<file path="src/rtl/bid_round_logger.sv">
// Logs one record per bid round into a first-word fall-through FIFO and
// keeps saturating per-bidder win counters plus a wrapping round number.
module bid_round_logger #(
    parameter int DEPTH = 4,
    parameter int CNT_W = 8
) (
    input  logic             clk,
    input  logic             reset,
    input  logic             roundOver,
    input  logic             X_win,
    input  logic             Y_win,
    input  logic             Z_win,
    input  logic [31:0]      maxBid,
    input  logic             rd_ready,
    input  logic             clr_stats,
    output logic             rd_valid,
    output logic [7:0]       rd_round,
    output logic [1:0]       rd_winner,
    output logic [31:0]      rd_maxBid,
    output logic [CNT_W-1:0] X_wins,
    output logic [CNT_W-1:0] Y_wins,
    output logic [CNT_W-1:0] Z_wins,
    output logic [7:0]       round_cnt,
    output logic             overflow,
    output logic             win_err
);

    localparam int PTR_W = (DEPTH > 1) ? $clog2(DEPTH) : 1;
    localparam logic [PTR_W:0] FULL_CNT = DEPTH[PTR_W:0];

    logic             roundOver_d;
    logic [PTR_W-1:0] wr_ptr;
    logic [PTR_W-1:0] rd_ptr;
    logic [PTR_W:0]   count;

    logic [7:0]  mem_round  [DEPTH];
    logic [1:0]  mem_winner [DEPTH];
    logic [31:0] mem_bid    [DEPTH];

    logic       capture;
    logic       fifo_full;
    logic       pop;
    logic       push;
    logic       drop;
    logic [1:0] win_code;
    logic       win_bad;

    assign capture   = roundOver & ~roundOver_d;
    assign rd_valid  = (count != '0);
    assign fifo_full = (count == FULL_CNT);
    assign pop       = rd_valid & rd_ready;
    // A full FIFO can still accept a record when the head leaves in the same cycle.
    assign push      = capture & (~fifo_full | pop);
    assign drop      = capture & fifo_full & ~pop;

    assign rd_round  = rd_valid ? mem_round[rd_ptr]  : 8'd0;
    assign rd_winner = rd_valid ? mem_winner[rd_ptr] : 2'd0;
    assign rd_maxBid = rd_valid ? mem_bid[rd_ptr]    : 32'd0;

    always_comb begin
        win_code = 2'd0;
        win_bad  = 1'b0;
        case ({X_win, Y_win, Z_win})
            3'b100:  win_code = 2'd1;
            3'b010:  win_code = 2'd2;
            3'b001:  win_code = 2'd3;
            default: win_bad  = 1'b1;
        endcase
    end

    // Clear takes effect first so a win in the clearing cycle still counts.
    function automatic logic [CNT_W-1:0] next_win(input logic [CNT_W-1:0] cur,
                                                  input logic clr,
                                                  input logic hit);
        logic [CNT_W-1:0] base;
        base = clr ? '0 : cur;
        if (hit && (base != '1))
            base = base + 1'b1;
        return base;
    endfunction

    always_ff @(posedge clk) begin
        if (reset) begin
            roundOver_d <= 1'b0;
            round_cnt   <= 8'd0;
            X_wins      <= '0;
            Y_wins      <= '0;
            Z_wins      <= '0;
            overflow    <= 1'b0;
            win_err     <= 1'b0;
        end else begin
            roundOver_d <= roundOver;
            if (capture)
                round_cnt <= round_cnt + 8'd1;
            X_wins   <= next_win(X_wins, clr_stats, capture && (win_code == 2'd1));
            Y_wins   <= next_win(Y_wins, clr_stats, capture && (win_code == 2'd2));
            Z_wins   <= next_win(Z_wins, clr_stats, capture && (win_code == 2'd3));
            overflow <= (overflow & ~clr_stats) | drop;
            win_err  <= (win_err & ~clr_stats) | (capture & win_bad);
        end
    end

    always_ff @(posedge clk) begin
        if (reset) begin
            wr_ptr <= '0;
            rd_ptr <= '0;
            count  <= '0;
            for (int i = 0; i < DEPTH; i++) begin
                mem_round[i]  <= 8'd0;
                mem_winner[i] <= 2'd0;
                mem_bid[i]    <= 32'd0;
            end
        end else begin
            if (push) begin
                mem_round[wr_ptr]  <= round_cnt;
                mem_winner[wr_ptr] <= win_code;
                mem_bid[wr_ptr]    <= maxBid;
                wr_ptr             <= wr_ptr + 1'b1;
            end
            if (pop)
                rd_ptr <= rd_ptr + 1'b1;
            case ({push, pop})
                2'b10:   count <= count + 1'b1;
                2'b01:   count <= count - 1'b1;
                default: count <= count;
            endcase
        end
    end

endmodule

</file>
<file path="config.mk">
export PLATFORM = asap7
export DESIGN_NAME = bid_round_logger
export DESIGN_NICKNAME = d
export VERILOG_FILES = /design/src/rtl/bid_round_logger.sv
export SDC_FILE = /design/constraint.sdc
export NUM_CORES = 1
export LEC_CHECK = 0
export BUFFER_PORTS_ARGS = -buffer_cell BUFx2_ASAP7_75t_R
export CORE_AREA = 2 2 19.2 19.4
export CORNER = TC
export CTS_CLUSTER_DIAMETER = 50
export DETAILED_ROUTE_END_ITERATION = 10
export DIE_AREA = 0 0 21.2 21.4
export GPL_ROUTABILITY_DRIVEN = 0
export PLACE_DENSITY = 0.81
export SYNTH_ARGS = -nofsm -noshare
export SYNTH_HDL_FRONTEND = slang
export SYNTH_SLANG_ARGS = --single-unit
</file>
<file path="constraint.sdc">
# times in ps, capacitances in fF
create_clock -name clk -period 280 [get_ports clk]
set_clock_uncertainty 20 [all_clocks]
set_input_delay 56 -clock clk [delete_from_list [all_inputs] [get_ports clk]]
set_output_delay 56 -clock clk [all_outputs]
set_load 1 [all_outputs]
</file>
Word level (Yosys, flattened, before mapping) --
Memories as Yosys holds them, arrays and structs flattened. A register that Yosys moved wholly into a read port is not among the register bits. Index checks and enable logic that the tools add are counted.
Storage, ports and cells: register bits 42, RAM bits 168, input port bits 40, output and inout port bits 77, logic and storage cells 92, memories kept 3
Operators by class: add/sub/neg operators 8, equal/unequal tests 12, mux-type cells 32, bitwise gates (word level) 15, reduce and logical (&&, ||, !) cells 12
Memories:
- mem_bid | words 4, bits a word 32, read ports 1, clocked after Yosys merged registers in 1, write ports 4, RTL line 38 | logic [31:0] mem_bid [DEPTH];
- mem_round | words 4, bits a word 8, read ports 1, clocked after Yosys merged registers in 1, write ports 4, RTL line 36 | logic [7:0] mem_round [DEPTH];
- mem_winner | words 4, bits a word 2, read ports 1, clocked after Yosys merged registers in 1, write ports 4, RTL line 37 | logic [1:0] mem_winner [DEPTH];
Operators by type and width (count):
- two-way mux 32 bit | 2
- two-way mux 8 bit | 8
- adder 8 x 1 -> 8 bit (second input constant) | 4
- OR reduction 32 bit | 1
- inequality test 8 bit (second input constant) | 3
- two-way mux 2 bit | 11
- two-way mux 1 bit | 9
- AND 1 bit | 8
- OR reduction 8 bit | 1
- equality test 2 bit (second input constant) | 3
- equality test 3 bit (second input constant) | 2
- logical AND 1 bit | 6
- one-hot mux 2 bit (3 select lines) | 1
- one-hot mux 3 bit (2 select lines) | 1
- adder 2 x 1 -> 2 bit (second input constant) | 2
- equality test 2 x 1 -> 1 bit (second input constant) | 2
- NOT 1 bit | 4
- adder 3 x 1 -> 3 bit (second input constant) | 1
- equality test 3 x 1 -> 1 bit (second input constant) | 1
- equality test 3 x 2 -> 1 bit (second input constant) | 1
- OR 1 bit | 3
- nonzero test 3 bit | 1
- OR reduction 3 bit | 1
- subtractor 3 x 1 -> 3 bit (second input constant) | 1
- 2 further kinds | 2

Logic depth before layout (Yosys ltp) --
depth after elaboration 9, mapped depth 7, gate-level depth less buffers 4

Worst setup path after synthesis --
OpenSTA, ideal clock, no wires.
path kind reg2out, start reg (tool-made name), end out rd_maxBid[27], arrival time 212.7 ps, data required time 204.0 ps, path slack -8.7 ps, cell stages (with the launch flop) 7, path buffers 3, cell sequence DFFHQNx1 BUFx2 BUFx2 BUFx2 NAND2x1 OA211x2 OA21x2
RTL lines:
- to (decl) | RTL line 19 | output logic [31:0] rd_maxBid,

==> results.json <==
{
  "crit_family": "buffers and inverters",
  "rsz0062_at_grt": "yes",
  "syn2layout_area_growth_pct": 29.3,
  "vias": 13100,
  "period_share": 1.41,
  "slowest_stage": "DFFHQNx3",
  "crit_fanout": 12,
  "maxCapViolations": 0,
  "path_class": "flop to output port",
  "netlist_instances": 1241,
  "cts.path.max_buffers": 3,
  "synth.avg_cell_area_um2": 0.124,
  "setup_ws_ps": -114,
  "stdcell_count": 1705,
  "relSlewSlack": 0.690,
  "ys.flop_type": "DFFHQNx1",
  "yosysWarnings": 1,
  "run_status": "complete, but fails checks",
  "crit_chain": "BUFx6f, BUFx6f, NAND2x1, OA211x2, OA21x2, BUFx2",
  "reg2reg_from": "count[0]",
  "hold_viol_final": 0,
  "holdPathStages": 4,
  "htreeDepth": 1,
  "avgRoutedWirePerCell_um": 2.45,
  "clock.fmax_mhz": 2540,
  "grt_usage": 0.100,
  "ant_nets": 0,
  "totalWireLength_um": 4180,
  "crit_path_end_kind": "output port",
  "busiest_layer": "M2",
  "cp_num_buf_inv": 3,
  "pwr_density_cell_nw_per_um2": 10700,
  "required_ps": 204,
  "hold_path.class": "input pin to flop",
  "grt_max_degree": 52,
  "first_global_vias": 11700,
  "preCtsSetupSlack_ps": -11.4,
  "period_needed_ps": 394,
  "io_pins": 117,
  "setup_tns_ps": -9485,
  "path_common_cell": "BUFx6f",
  "synth_area_um2": 154,
  "numCtsBuffers": 26,
  "grtUsagem3": 0.217,
  "vias_per_cell": 7.68,
  "start_kind": "flop",
  "final_area_um2": 199,
  "syn_nets": 1281,
  "ys_types": 36,
  "antennaDiodeCount": 0,
  "failed_checks": "negative setup slack",
  "worst_slew_pin_slew_ps": 99.2,
  "min_from": "maxBid[26]",
  "ir_worst_vdd_mv": 4.77,
  "drtPass1Iterations": 4,
  "yosysSeqAreaShare": 0.401,
  "reg2reg_depth": 9,
  "grt_use_m4": 0.0292,
  "reg2reg_slack_ps": -36,
  "die_y_um": 21.4,
  "drc": 0,
  "drive_gt1_frac": 0.438,
  "start_util": 0.530,
  "root_buffer": "BUFx4",
  "clock_sinks": 212,
  "cp_slowest_stage_delay_ps": 68,
  "cts_tree": "built",
  "grt_use_m2": 0.221,
  "std_cell_rows": 63,
  "min_to": "mem_bid[3][26]",
  "overflow": 0,
  "synthArstFlopShare": 0,
  "cp.arrival_ps": 318,
  "cts.clk_slew.worst_paths_ps": 16,
  "clk_latency_ps": 98,
  "place_hpwl_um": 2300,
  "die_w_um": 21.2,
  "initialDrtViolationCount": 322,
  "grt_first_pass_wirelength_um": 6080,
  "ys_seq_elements": 212,
  "nFillCells": 1260,
  "nets": 1602,
  "r2r-end": "mem_bid[3][17]",
  "port_buffers": 116,
  "finalSetupViolations": 216,
  "maxSlewViolCount": 0,
  "postPlaceCellArea_um2": 168,
  "core_area_um2": 291,
  "whs_ps": 4.96,
  "dp_cells": 1455,
  "die_area_um2": 454,
  "leakagePower_nw": 221
}
## report_power, final
group	switching, W	internal (W)	leakage [nW]
clock	0.000319	0.000416	8.34
sequential	0.0000229	0.000947	47.0
combinational	0.000201	0.000217	165
## kinds of logic (layout without fill, tap and decap cells)
group | after synthesis | after routing | share of synthesized area
and+or+nand+nor | 391 | 391 | 0.237
AOI/OAI and AO/OA | 343 | 343 | 0.249
buffers and inverters | 287 | 625 | 0.105
DFF | 212 | 212 | 0.401
xor gates and xnor gates | 8 | 8 | 0.00832
## per-stage QoR
step,utilization,total power [W]
2_1_floorplan,-,0.00123
3_3_place_gp,0.578,0.00130
3_5_place_dp,0.578,0.00131
4_1_cts,0.662,0.00208
5_1_grt,0.685,0.00217
6_report,0.685,0.00212
## routing by layer
metal | routed length, µm | vias up
M4 | 619 | 103
M1 | - | 4999
M6 | 0 | 0
M2 | 1360 | 6932
M7 | 0 | -
M3 | 2100 | 1063
M5 | 97 | 0
## worst reg2reg max path: stages (launching register included)
cell      delay (ps)
DFFHQNx2          68
BUFx3             26
BUFx6f            19
NAND2x2           12
OA31x2            33
BUFx3             23
AND2x4            30
BUFx6f            26
BUFx6f            21
AO32x1            25
## cell type report
cell class / instances / area [µm²] / area share
flip-flops and latches: 212 / 61.9 / 0.310
multi-input cells: 742 / 76.6 / 0.384
repair buffers: 412 / 43.1 / 0.216
well taps: 126 / 3.67 / 0.0184
inverters: 168 / 7.65 / 0.0384
clock buffers: 45 / 6.43 / 0.0322
## layout by cell type (no fill, tap or decap), types with 2 or more instances in the layout
cell and instances:
NOR3x1 4, XOR2x2 2, XNOR2x2 6, DFFHQNx2 4, OR4x1 16, AND4x1 95
AO32x1 74, OA31x2 3, BUFx4f 13, BUFx12f 31, OAI21x1 7, AND2x2 15
BUFx6f 58, NAND2x2 2, OR2x2 27, BUFx4 6, BUFx8 24, NOR2x1 83
OR5x1 8, OAI22x1 10, AOI21x1 20, INVx1 148, NAND2x1 93, AOI211x1 3
INVx2 19, AND3x1 22, OA21x2 49, BUFx3 112, AO21x1 79, OR4x2 3
BUFx10 5, OA211x2 90, AND2x4 2, BUFx2 206, AO31x2 4, OR3x1 17
DFFHQNx1 207
## state kept, by name (all words and copies together), names as in the netlist, named ones only
name         flops
overflow         1
win_err          1
mem_winner       8
Z_wins           8
mem_bid        128
round_cnt        8
mem_round       32
wr_ptr           2
Y_wins           8
rd_ptr           2
roundOver_d      1
X_wins           8
count            3
## synth_stat cells (all sizes together), types with 4 or more instances
library cell  number  area share
AOI21             20       0.015
AO32              75       0.057
AND2              17      0.0096
XNOR2              6      0.0062
OR3               18       0.010
AO31               4      0.0061
OR4               19       0.013
DFFHQN           212        0.40
BUF              119       0.057
AND3              22       0.012
AO21              79       0.045
OR5                8      0.0061
AND4              95       0.063
OAI21              7      0.0053
OR2               28       0.016
OA211             90       0.068
OAI22             10      0.0095
OA21              49       0.032
NAND2             95       0.054
NOR2              83       0.047
NOR3               4      0.0042
INV              168       0.048
## what timing repair did
item	CTS	global route
endpoints found under the setup margin	130	239
pin swaps	74	76
hold endpoints to repair	135	2
cloned	20	17
setup buffers	43	33
hold buffers	102	2
resized for setup	118	68
## worst max-delay path by stage
stage               slack (ps)             to  cells after the start       from
floorplan                   -9  rd_maxBid[27]                      6       flop
global placement           -10      Z_wins[6]                      5  clr_stats
detailed placement         -11      Z_wins[6]                      5  clr_stats
CTS                       -112  rd_maxBid[12]                      6       flop
global route              -126  rd_maxBid[25]                      6       flop
finish                    -114  rd_maxBid[16]                      6       flop
Note: power is estimated with default switching activity, not from simulation.
